## src/rtl/multicycle_sequencer.sv

```systemverilog
// Multi-cycle control FSM for the RV32I datapath: steps each instruction through
// fetch/decode/execute/memory/writeback and drives memory handshakes and datapath strobes.
//
// state  | meaning
// IDLE   | post-reset, one cycle, checks for debug halt
// FETCH  | instruction memory request, IR loaded on ready
// DECODE | decode settles
// EXEC   | ALU cycle, selects memory or writeback path
// MEM    | data memory access
// WB     | register/PC write, retirement
// HALT   | debug halt, no requests
// ERR    | memory timeout, held until reset
module multicycle_sequencer #(
    parameter int MEM_TIMEOUT = 16,
    parameter int TO_W        = 5,
    parameter int CNT_W       = 32
) (
    input  logic             clk,
    input  logic             rst_n,
    input  logic             imem_ready,
    input  logic             dmem_ready,
    input  logic             MemRead,
    input  logic             MemWrite,
    input  logic             RegWrite,
    input  logic             jal,
    input  logic             jalr,
    input  logic             br_taken,
    input  logic             halt_req,
    output logic             imem_req,
    output logic             dmem_req,
    output logic             dmem_we,
    output logic             ir_we,
    output logic             rf_we,
    output logic             pc_we,
    output logic [1:0]       pc_sel,
    output logic             retire,
    output logic [CNT_W-1:0] retire_cnt,
    output logic [2:0]       state,
    output logic             halted,
    output logic             err
);

    typedef enum logic [2:0] {
        IDLE   = 3'd0,
        FETCH  = 3'd1,
        DECODE = 3'd2,
        EXEC   = 3'd3,
        MEM    = 3'd4,
        WB     = 3'd5,
        HALT   = 3'd6,
        ERR    = 3'd7
    } state_t;

    localparam logic [TO_W-1:0]  TO_LAST = TO_W'(MEM_TIMEOUT - 1);
    localparam logic [TO_W-1:0]  TO_ONE  = TO_W'(1);
    localparam logic [CNT_W-1:0] CNT_ONE = CNT_W'(1);

    state_t          state_q;
    state_t          state_d;
    logic [TO_W-1:0] to_cnt;
    logic            mem_wait;
    logic            to_expired;
    logic            enter_wait_state;

    // A wait cycle is any FETCH/MEM cycle whose memory has not answered yet.
    assign mem_wait   = ((state_q == FETCH) && !imem_ready) ||
                        ((state_q == MEM)   && !dmem_ready);
    assign to_expired = mem_wait && (to_cnt == TO_LAST);

    assign enter_wait_state = (state_d != state_q) &&
                              ((state_d == FETCH) || (state_d == MEM));

    always_ff @(posedge clk) begin
        if (!rst_n) begin
            state_q <= IDLE;
        end else begin
            state_q <= state_d;
        end
    end

    always_ff @(posedge clk) begin
        if (!rst_n) begin
            to_cnt <= '0;
        end else if (enter_wait_state) begin
            to_cnt <= '0;
        end else if (mem_wait) begin
            to_cnt <= to_cnt + TO_ONE;
        end
    end

    always_ff @(posedge clk) begin
        if (!rst_n) begin
            retire_cnt <= '0;
        end else if (state_q == WB) begin
            retire_cnt <= retire_cnt + CNT_ONE;
        end
    end

    always_comb begin
        state_d = state_q;
        case (state_q)
            IDLE:   state_d = halt_req ? HALT : FETCH;
            FETCH: begin
                if (imem_ready) begin
                    state_d = DECODE;
                end else if (to_expired) begin
                    state_d = ERR;
                end
            end
            DECODE: state_d = EXEC;
            EXEC:   state_d = (MemRead || MemWrite) ? MEM : WB;
            MEM: begin
                if (dmem_ready) begin
                    state_d = WB;
                end else if (to_expired) begin
                    state_d = ERR;
                end
            end
            WB:     state_d = halt_req ? HALT : FETCH;
            HALT: begin
                if (!halt_req) begin
                    state_d = FETCH;
                end
            end
            ERR:    state_d = ERR;
            default: state_d = ERR;
        endcase
    end

    always_comb begin
        imem_req = 1'b0;
        ir_we    = 1'b0;
        dmem_req = 1'b0;
        dmem_we  = 1'b0;
        rf_we    = 1'b0;
        pc_we    = 1'b0;
        pc_sel   = 2'd0;
        retire   = 1'b0;
        halted   = 1'b0;
        err      = 1'b0;
        case (state_q)
            FETCH: begin
                imem_req = 1'b1;
                ir_we    = imem_ready;
            end
            MEM: begin
                dmem_req = 1'b1;
                dmem_we  = MemWrite;
            end
            WB: begin
                pc_we  = 1'b1;
                retire = 1'b1;
                rf_we  = RegWrite;
                // jalr outranks jal when a bad decode asserts both.
                if (jalr) begin
                    pc_sel = 2'd2;
                end else if (jal || br_taken) begin
                    pc_sel = 2'd1;
                end
            end
            HALT: halted = 1'b1;
            ERR:  err    = 1'b1;
            default: ;
        endcase
    end

    assign state = state_q;

endmodule

```

## config.mk

```make
export PLATFORM = asap7
export DESIGN_NAME = multicycle_sequencer
export DESIGN_NICKNAME = d
export VERILOG_FILES = /design/src/rtl/multicycle_sequencer.sv
export SDC_FILE = /design/constraint.sdc
export NUM_CORES = 1
export LEC_CHECK = 0
export BUFFER_PORTS_ARGS = -buffer_cell BUFx2_ASAP7_75t_R
export CAP_MARGIN = 5
export CORE_UTILIZATION = 55
export CORNER = BC
export DETAILED_ROUTE_END_ITERATION = 10
export PLACE_DENSITY = 0.82
export SKIP_LAST_GASP = 1
export SLEW_MARGIN = 30
export SYNTH_ARGS = -nofsm -noshare
export SYNTH_HDL_FRONTEND = slang
export SYNTH_SLANG_ARGS = --single-unit
```

## constraint.sdc

```tcl
# times in ps, capacitances in fF
create_clock -name clk -period 305 [get_ports clk]
set_input_delay 30.5 -clock clk [delete_from_list [all_inputs] [get_ports clk]]
set_output_delay 30.5 -clock clk [all_outputs]
set_load 0.5 [all_outputs]
```

==> results of run 1 <==
## through the flow
step / total power (W) / setup WS (ps) / utilization / hold slack, ps / std cells
after floorplan: 0.000371 / 69.2 / - / 46.5 / 261
after global placement: 0.000402 / 53.4 / 0.645 / 48.1 / 362
after global routing: 0.000508 / 43.6 / 0.656 / 23.0 / 370
final: 0.000494 / 50.1 / 0.656 / 23.3 / 370
after CTS: 0.000496 / 51.7 / 0.656 / 22.6 / 370
after detailed placement: 0.000402 / 50.6 / 0.645 / 48.3 / 362
## critical path: cells and delay by family, from the launching register on
| kind | cells | cell delay, ps |
|---|---|---|
| xor gates and xnor gates | 1 | 22 |
| and+or+nand+nor | 5 | 172 |
| DFF | 1 | 51 |
## layer usage
metal,global-route usage,part of all wire
M2,0.146,0.38
M3,0.145,0.47
M4,0.0317,0.098
M5,0.0274,0.055
M6,0,0
M7,0,0
## worst max path at each step
| stage | from | end | slack, ps |
|---|---|---|---|
| after floorplan | retire_cnt[5] | retire_cnt[22] | 69 |
| after detailed placement | retire_cnt[14] | retire_cnt[27] | 51 |
| after CTS | retire_cnt[15] | retire_cnt[27] | 52 |
| after global placement | retire_cnt[15] | retire_cnt[30] | 53 |
| after global routing | retire_cnt[14] | retire_cnt[30] | 44 |
| final | retire_cnt[14] | retire_cnt[30] | 50 |
## power by group
part | internal, W | leakage [nW] | total [W] | switching, W
Clock | 0.0000383 | 0.391 | 0.000100 | 0.0000619
Combinational | 0.0000909 | 18.1 | 0.000175 | 0.0000845
Sequential | 0.000212 | 6.59 | 0.000218 | 0.00000595
Total | 0.000341 | 25.0 | 0.000494 | 0.000152
## state kept, by name (all words and copies together), names as in the netlist
register,count
retire_cnt,32
to_cnt,5
state,3
## layout by cell type, fill, tap and decap left out
cell / count
AND2x2: 26
AND2x4: 1
AND3x1: 24
AND5x1: 1
AO21x1: 3
AO32x1: 1
AOI211x1: 2
AOI21x1: 2
BUFx2: 63
BUFx3: 3
BUFx4f: 1
DFFHQNx1: 40
INVx1: 46
INVx2: 1
MAJx2: 1
NAND2x1: 4
NOR2x1: 3
OA211x2: 7
OA21x2: 4
OA31x2: 1
OAI21x1: 10
OR2x2: 4
OR2x4: 1
OR3x1: 17
OR3x4: 4
OR4x1: 15
OR4x2: 1
OR5x1: 5
XNOR2x1: 5
XNOR2x2: 18
## layout make-up
class / count / area (µm²) / share of cell area
multi-input combinational: 160 / 17.4 / 0.461
sequential: 40 / 11.7 / 0.309
timing repair buffer: 59 / 4.34 / 0.115
inverter: 47 / 2.07 / 0.0548
tap: 56 / 1.63 / 0.0432
clock buffer: 8 / 0.627 / 0.0166
## kinds of logic (layout without fill, tap and decap cells)
family / after synthesis / count (layout) / synth area share
buffers and inverters: 61 / 114 / 0.0993
AOI/OAI and AO/OA: 30 / 30 / 0.111
adders and majority gates: 1 / 1 / 0.00406
and+or+nand+nor: 106 / 106 / 0.308
DFF: 40 / 40 / 0.361
xor gates and xnor gates: 23 / 23 / 0.116
==> impl_metrics.env, run 1 <==
export IMPL_syn_area_um2=32.3
export IMPL_synth_top_area_frac=0.361
export IMPL_min_path_cells=4
export IMPL_yosysTopAreaCell="DFFHQNx1"
export IMPL_grt_pass1_wl_um=857
export IMPL_async_reset_ff_frac=0
export IMPL_cp_start_kind="flop"
export IMPL_finalSetupTns_ps=0
export IMPL_drt_iter0_drc=16
export IMPL_area_growth_pct=16.9
export IMPL_slew_viol_final=0
export IMPL_slowest_stage="OR4x1"
export IMPL_gp_congestion=0.496
export IMPL_hold_start="halt_req"
export IMPL_layout_min_cycle_time_ps=255
export IMPL_synth_most_common_cell="INVx1"
export IMPL_layout_drive_gt1_share=0.433
export IMPL_netlist_instances=261
export IMPL_cpMostUsedCell="OR4x1"
export IMPL_rows=28
export IMPL_path_class="flop to flop"
export IMPL_num_io_pins=57
export IMPL_synth_area_top_cells="DFFHQNx1, XNOR2x2, AND2x2"
export IMPL_finalSetupViolations=0
export IMPL_routed_wl_um=531
export IMPL_ys_top_cells_by_count="INVx1, DFFHQNx1, AND2x2"
export IMPL_initial_core_util=0.561
export IMPL_worst_setup_path_end_kind="flop"
export IMPL_remaining_drc_errors=0
export IMPL_syn_num_nets=272
export IMPL_cts_hold_buf=0
export IMPL_die_w_um=9.66
export IMPL_critPathMaxStageDelay_ps=55
export IMPL_via_per_inst=6.22
export IMPL_ir_worst_vdd_mv=3.28
export IMPL_critical_path_arrival_ps=286
export IMPL_crit_path_cell_trace="OR3x1 -> OR4x1 -> OR4x1 -> OR5x1 -> XNOR2x2 -> AND2x2"
export IMPL_hold_viol=0
export IMPL_p_per_area_nw_per_um2=13100
export IMPL_worst_path_max_fanout=13
export IMPL_fin_nets=324
export IMPL_insertion_delay_ps=38
export IMPL_outcome="complete, no violations"
export IMPL_wl_per_cell_um=1.44
export IMPL_cts_setup_buffers=0
export IMPL_rsz0062_at_grt="no"
export IMPL_yosys_warnings=1
export IMPL_fin_crit_sh=0.836
export IMPL_cts_buffer_depth=2
export IMPL_grt_pass1_vias=2214
export IMPL_dr_wl_m3_um=248
export IMPL_place_hpwl_um=409
export IMPL_slew_headroom=0.677
export IMPL_m2Wirelength_um=201
export IMPL_worst_slew_pin_slew_ps=103
export IMPL_synth_seq_cells=40
export IMPL_synth_distinct_cells=30
export IMPL_reg2reg_slack_ps=50
export IMPL_h_tree_depth=2
export IMPL_grt_max_degree=39
export IMPL_avgSynthCellArea_um2=0.124
export IMPL_die_area_um2=93.4
export IMPL_grt_use_total=0.0718
export IMPL_core_um2=57.6
export IMPL_ys_flop_type="DFFHQNx1"
export IMPL_hold_class="primary input to flop"
export IMPL_port_buffers=56
export IMPL_r2r_end="retire_cnt[30]"
export IMPL_vias=2302
export IMPL_leakagePower_nw=25.0
export IMPL_r2r_start="retire_cnt[14]"
export IMPL_nFillCells=314
export IMPL_grt_overflow=0
export IMPL_max_cap_violations=0
export IMPL_cts_sinks=40
export IMPL_final_antenna_net_count=0
export IMPL_dpl_cell_area_um2=37.1
export IMPL_cp_required_ps=336
export IMPL_wl_m4_um=52
export IMPL_fmax_ghz=3.92
export IMPL_cts_made_buffers=5
export IMPL_diodes=0
export IMPL_cts_tree="done"
export IMPL_r2r_cells=6
export IMPL_fin_skew_ps=3.01
export IMPL_worstHoldEndpoint="state[2]"
export IMPL_fin_area_um2=37.8
export IMPL_clock_root_buffer="BUFx2"
export IMPL_dr_pass1_iters=3
export IMPL_ys_seq_area_frac=0.361
export IMPL_cts_resized=0
export IMPL_die_y_um=9.66
export IMPL_path_clk_slew_ps=26
No activity file was read; power rests on OpenSTA's default activity.
==> run 2, diff against run 1 <==
--- a/config.mk
+++ b/config.mk
@@ -5,12 +5,13 @@
 export SDC_FILE = /design/constraint.sdc
 export NUM_CORES = 1
 export LEC_CHECK = 0
+export ABC_AREA = 1
 export BUFFER_PORTS_ARGS = -buffer_cell BUFx2_ASAP7_75t_R
 export CAP_MARGIN = 5
-export CORE_UTILIZATION = 55
+export CORE_UTILIZATION = 57
 export CORNER = BC
 export DETAILED_ROUTE_END_ITERATION = 10
-export PLACE_DENSITY = 0.82
+export PLACE_DENSITY = 0.83
 export SKIP_LAST_GASP = 1
 export SLEW_MARGIN = 30
 export SYNTH_ARGS = -nofsm -noshare
==> constraint.sdc (replaced) <==
# times in ps, capacitances in fF
create_clock -name clk -period 260 [get_ports clk]
set_input_delay 26 -clock clk [delete_from_list [all_inputs] [get_ports clk]]
set_output_delay 26 -clock clk [all_outputs]
set_load 0.5 [all_outputs]
==> run 2 against run 1 <==
Flip-flop and latch count is the same. Non-clock buffer count grew 1. Worst hold slack lost 9.4 ps. First-iteration DRC count grew 140%. Area after synthesis grew 21%. Global-route usage grew 0.92 points. Critical path depth shrank 1. Power grew 34%.
==> impl_metrics.env, run 2 <==
export IMPL_synth_seq_cells=40
export IMPL_p_switching_w=0.000266
export IMPL_top_register="retire_cnt"
export IMPL_combinationalPowerShare=0.408
export IMPL_fin_nets=402
export IMPL_ir_worst_vdd_mv=3.83
export IMPL_yosysTopAreaCell="DFFHQNx1"
export IMPL_layout_commonest_cell="BUFx2"
export IMPL_outcome="complete, no violations"
export IMPL_power_switching_share=0.403
export IMPL_ys_flop_type="DFFHQNx1"
export IMPL_fmax_ghz=4.26
export IMPL_diodes=0
export IMPL_worst_setup_path_end_kind="output port"
export IMPL_finalSetupTns_ps=0
export IMPL_p_int_w=0.000393
export IMPL_hold_viol=0
export IMPL_path_class="flop to output port"
export IMPL_cts_hold_buf=0
export IMPL_grt_overflow=0
export IMPL_cts_resized=0
export IMPL_die_area_um2=105
export IMPL_dr_pass1_iters=3
export IMPL_ys_top_cells_by_count="INVx1, NOR2x1, DFFHQNx1"
export IMPL_slew_headroom=0.732
export IMPL_synth_area_top_cells="DFFHQNx1, NOR2x1, NAND2x1"
export IMPL_cp_start_kind="flop"
export IMPL_worst_path_max_fanout=17
export IMPL_final_core_util=0.673
export IMPL_routed_wl_um=686
export IMPL_cp_top_family="flip-flops"
export IMPL_cts_sinks=40
export IMPL_synth_most_common_cell="INVx1"
export IMPL_port_buffers=56
export IMPL_die_y_um=10.3
export IMPL_pwr_share_seq=0.423
export IMPL_max_cap_violations=0
export IMPL_synth_distinct_cells=39
export IMPL_final_antenna_net_count=0
export IMPL_grt_util_m3=0.155
export IMPL_vias=2777
export IMPL_fin_crit_sh=0.904
export IMPL_via_per_inst=6.16
export IMPL_layout_min_cycle_time_ps=235
export IMPL_grt_max_degree=20
export IMPL_num_io_pins=57
export IMPL_rows=30
export IMPL_cts_buffer_depth=2
export IMPL_critical_path_arrival_ps=209
export IMPL_m4_usage=0.0292
export IMPL_cts_made_buffers=5
export IMPL_cts_tree="done"
export IMPL_layout_drive_gt1_share=0.304
export IMPL_dpl_cell_area_um2=44.2
export IMPL_leakagePower_nw=26.3
export IMPL_grt_use_total=0.0810
export IMPL_grt_util_m2=0.190
export IMPL_crit_buf_inv=3
export IMPL_syn_area_um2=38.9
export IMPL_critPathMaxStageDelay_ps=61
export IMPL_slew_viol_final=0
export IMPL_power_share_clock=0.169
export IMPL_grt_pass1_wl_um=1170
export IMPL_cts_setup_buffers=0
export IMPL_cp_required_ps=234
export IMPL_yosys_warnings=1
export IMPL_fin_area_um2=44.7
export IMPL_grt_most_used_layer="M2"
export IMPL_clock_root_buffer="BUFx2"
export IMPL_worst_slew_pin_slew_ps=85.8
export IMPL_syn_num_nets=343
export IMPL_wl_per_cell_um=1.52
export IMPL_insertion_delay_ps=40
export IMPL_place_hpwl_um=561
export IMPL_avgSynthCellArea_um2=0.117
export IMPL_p_per_area_nw_per_um2=14700
export IMPL_largest_register_ffs=32
export IMPL_grt_pass1_vias=2653
export IMPL_initial_core_util=0.586
export IMPL_finalSetupViolations=0
export IMPL_hold_class="primary input to flop"
export IMPL_core_um2=66.5
export IMPL_rsz0062_at_grt="no"
export IMPL_area_growth_pct=14.9
export IMPL_finalPower_w=0.000659
export IMPL_ys_seq_area_frac=0.300
export IMPL_reg2reg_slack_ps=43
export IMPL_gp_congestion=0.551
export IMPL_drt_iter0_drc=39
export IMPL_remaining_drc_errors=0
export IMPL_async_reset_ff_frac=0
export IMPL_die_w_um=10.3
export IMPL_synth_top_area_frac=0.300
export IMPL_netlist_instances=332
export IMPL_slowest_stage="DFFHQNx1"
export IMPL_path_clk_slew_ps=30
export IMPL_fin_skew_ps=4.15
export IMPL_final_cell_mix="BUFx2, INVx1, NOR2x1"
export IMPL_h_tree_depth=2
export IMPL_crit_path_cell_trace="INVx5 -> AND3x1 -> BUFx3 -> OA211x2 -> BUFx2"
-- run 2: changes by cell type after synthesis, moves of 13 or more --
cell     delta
NAND2x1    +34
OR3x1      -17
AOI21x1    +19
NOR2x1     +40
INVx1      +13
OR4x1      -13
XNOR2x2    -17
AND2x2     -14
-- run 2: area by class of cell --
| type | count | area (µm²) |
|---|---|---|
| multi-input cells | 218 | 23.2 |
| inverters | 66 | 3.15 |
| well taps | 60 | 1.75 |
| repair buffers | 60 | 4.43 |
| fillers | 393 | 21.7 |
| clock inverters | 2 | 0.146 |
| flip-flops and latches | 40 | 11.7 |
| clock buffers | 5 | 0.365 |
-- run 2: metal layers --
layer	up-vias	routed length [µm]
M7	-	0
M4	23	56
M1	1163	-
M2	1450	293
M3	141	320
M5	0	16
M6	0	0
-- run 2: power by group through the flow --
| stage | sequential [W] | combinational [W] | clock (W) |
|---|---|---|---|
| 5_1_grt | 0.000280 | 0.000284 | 0.000120 |
| 2_1_floorplan | 0.000282 | 0.000248 | 0 |
| 4_1_cts | 0.000279 | 0.000270 | 0.000111 |
| 3_3_place_gp | 0.000288 | 0.000267 | 0 |
| 6_report | 0.000279 | 0.000269 | 0.000111 |
| 3_5_place_dp | 0.000289 | 0.000269 | 0 |
-- run 2: worst paths after layout --
check / from / endpoint / cells past startpoint
worst max-delay path: state[0] / pc_sel[0] / 5
worst min-delay path: halt_req / state[0] / 4
worst max register to register: state[0] / retire_cnt[23] / 8
worst min register to register: retire_cnt[22] / retire_cnt[22] / 1
-- run 2: metrics by stage --
stage / hold WS (ps) / std cells / setup slack (ps)
after global placement: 39.1 / 444 / 48.9
after detailed placement: 39.7 / 444 / 44.8
after floorplan: 38.0 / 332 / 57.4
after CTS: 13.6 / 451 / 24.9
after global routing: 14.6 / 451 / 16.5
final: 13.9 / 451 / 25.0
-- run 2: kinds of logic (layout without fill, tap and decap cells) --
logic type | after synthesis | count (layout) | share of synthesized area
XOR/XNOR | 5 | 5 | 0.0206
AND/OR/NAND/NOR | 158 | 158 | 0.417
flip-flops | 40 | 40 | 0.300
AO/OA/AOI/OAI | 55 | 55 | 0.159
buffers and inverters | 74 | 133 | 0.104
-- run 2: worst min-delay path: stages --
cell	delay, ps
BUFx2	11
AOI21x1	6
NOR3x1	15
NOR2x1	9
==> run 3, diff against run 2 <==
--- a/config.mk
+++ b/config.mk
@@ -10,6 +10,7 @@
 export CAP_MARGIN = 5
 export CORE_UTILIZATION = 57
 export CORNER = BC
+export CTS_CLUSTER_DIAMETER = 5
 export DETAILED_ROUTE_END_ITERATION = 10
 export PLACE_DENSITY = 0.83
 export SKIP_LAST_GASP = 1
==> constraint.sdc (replaced) <==
# times in ps, capacitances in fF
create_clock -name clk -period 244 [get_ports clk]
set_input_delay 24.4 -clock clk [delete_from_list [all_inputs] [get_ports clk]]
set_output_delay 24.4 -clock clk [all_outputs]
set_load 0.5 [all_outputs]
==> run 3 against run 2 <==
Die area did not move. Global-route usage fell by 0.081 points. Final area up 0.33%. Clock skew shrank 0.89 ps. Largest cell class unchanged. Non-clock buffer count shrank 1. Critical path type unchanged.
==> impl_metrics.env, run 3 (synthesis gave the netlist of run 2 again) <==
export IMPL_gp_congestion=0.552
export IMPL_drt_iter0_drc=38
export IMPL_place_hpwl_um=551
export IMPL_cp_start_kind="flop"
export IMPL_hold_start="halt_req"
export IMPL_path_clk_slew_ps=27
export IMPL_grt_pass1_vias=2671
export IMPL_final_cell_mix="BUFx2, INVx1, NOR2x1"
export IMPL_fin_area_um2=44.9
export IMPL_port_buffers=56
export IMPL_worst_setup_path_end_kind="output port"
export IMPL_finalSetupTns_ps=0
export IMPL_crit_buf_inv=3
export IMPL_cts_made_buffers=5
export IMPL_outcome="complete, no violations"
export IMPL_cp_required_ps=220
export IMPL_cp_startpoint="state[0]"
export IMPL_r2r_start="state[0]"
export IMPL_p_switching_w=0.000279
export IMPL_layout_drive_gt1_share=0.304
export IMPL_die_y_um=10.3
export IMPL_remaining_drc_errors=0
export IMPL_layout_min_cycle_time_ps=231
export IMPL_wl_m4_um=57
export IMPL_critPathMaxStageDelay_ps=60
export IMPL_cts_buffer_depth=2
export IMPL_grt_pass1_wl_um=1140
export IMPL_vias=2760
export IMPL_wl_per_cell_um=1.50
export IMPL_dpl_cell_area_um2=44.1
export IMPL_insertion_delay_ps=39
export IMPL_grt_max_degree=21
export IMPL_critical_path_arrival_ps=207
export IMPL_routed_wl_um=675
export IMPL_p_int_w=0.000449
export IMPL_cts_sinks=40
export IMPL_power_switching_share=0.383
export IMPL_pwr_share_seq=0.408
export IMPL_cts_hold_buf=0
export IMPL_p_per_area_nw_per_um2=16200
export IMPL_worst_slew_pin_slew_ps=65.2
export IMPL_combinationalPowerShare=0.391
export IMPL_cts_tree="done"
export IMPL_cp_top_family="flip-flops"
export IMPL_grt_overflow=0
export IMPL_via_per_inst=6.12
export IMPL_final_antenna_net_count=0
export IMPL_leakagePower_nw=26.5
export IMPL_layout_commonest_cell="BUFx2"
export IMPL_fmax_ghz=4.33
export IMPL_slowest_stage="DFFHQNx1"
export IMPL_cts_setup_buffers=0
export IMPL_hold_viol=0
export IMPL_fin_nets=401
export IMPL_dr_wl_m3_um=309
export IMPL_slew_headroom=0.796
export IMPL_top_register="retire_cnt"
export IMPL_diodes=0
export IMPL_die_area_um2=105
export IMPL_hold_class="primary input to flop"
export IMPL_num_io_pins=57
export IMPL_initial_core_util=0.586
export IMPL_max_cap_violations=0
export IMPL_largest_register_ffs=32
export IMPL_rows=30
export IMPL_dr_pass1_iters=3
export IMPL_path_class="flop to output port"
export IMPL_clock_root_buffer="BUFx2"
export IMPL_m2Wirelength_um=288
export IMPL_slew_viol_final=0
export IMPL_cts_resized=0
export IMPL_grt_use_total=0.0802
export IMPL_area_growth_pct=15.3
export IMPL_h_tree_depth=2
export IMPL_fin_crit_sh=0.947
export IMPL_crit_path_cell_trace="INVx5 -> AND3x1 -> BUFx3 -> OA211x2 -> BUFx2"
export IMPL_worst_path_max_fanout=17
export IMPL_die_w_um=10.3
export IMPL_rsz0062_at_grt="no"
export IMPL_power_share_clock=0.201
export IMPL_nFillCells=397
export IMPL_ir_worst_vdd_mv=4.44
export IMPL_fin_skew_ps=3.26
export IMPL_core_um2=66.5
export IMPL_finalSetupViolations=0
[run 3: cell types whose count changed in the layout (fill, tap and decap cells not counted), sizes merged]
cell,before,now
BUF,65,66
INV,68,67
[run 3: path summary, 6_finish.rpt]
check	to	slack [ps]	cells after the start
setup / recovery	pc_sel[0]	13	5
hold / removal	state[0]	13	4
setup reg to reg	retire_cnt[23]	31	8
hold reg to reg	retire_cnt[22]	40	1
[run 3: tightest hold or removal path, delay by kind of cell]
family                 cells  cell delay (ps)
and+or+nand+nor            2               23
AOI/OAI and AO/OA          1                6
buffers and inverters      1               11
[run 3: power by group through the flow]
stage	clock network, W	logic (W)	registers, W
finish	0.000147	0.000284	0.000297
global route	0.000154	0.000301	0.000299
CTS	0.000148	0.000286	0.000297
detailed placement	0	0.000285	0.000308
global placement	0	0.000284	0.000307
floorplan	0	0.000264	0.000300
[run 3: layout make-up]
class	instances	area, µm²	share of cell area
multi-input combinational	218	23.2	0.518
sequential	40	11.7	0.260
timing repair buffer	59	4.34	0.0968
inverter	66	3.15	0.0702
tap	60	1.75	0.0390
clock buffer	7	0.671	0.0149
clock inverter	1	0.0729	0.00162
[run 3: per-stage QoR]
stage | total power (W) | utilization | std cells | setup WS (ps) | hold WS [ps]
2_1_floorplan | 0.000565 | - | 332 | 41.4 | 38.0
3_3_place_gp | 0.000591 | 0.664 | 443 | 32.9 | 38.9
3_5_place_dp | 0.000593 | 0.664 | 443 | 30.7 | 39.6
4_1_cts | 0.000732 | 0.675 | 451 | 11.8 | 12.2
5_1_grt | 0.000753 | 0.675 | 451 | 4.58 | 12.7
6_report | 0.000728 | 0.675 | 451 | 12.9 | 12.7
[run 3: routing by layer]
| layer | up-vias | track usage | share of wire |
|---|---|---|---|
| M3 | 133 | 0.153 | 0.46 |
| M6 | 0 | 0 | 0 |
| M5 | 0 | 0.0230 | 0.030 |
| M2 | 1440 | 0.188 | 0.43 |
| M4 | 24 | 0.0269 | 0.084 |
| M1 | 1163 | - | - |
| M7 | - | 0 | 0 |
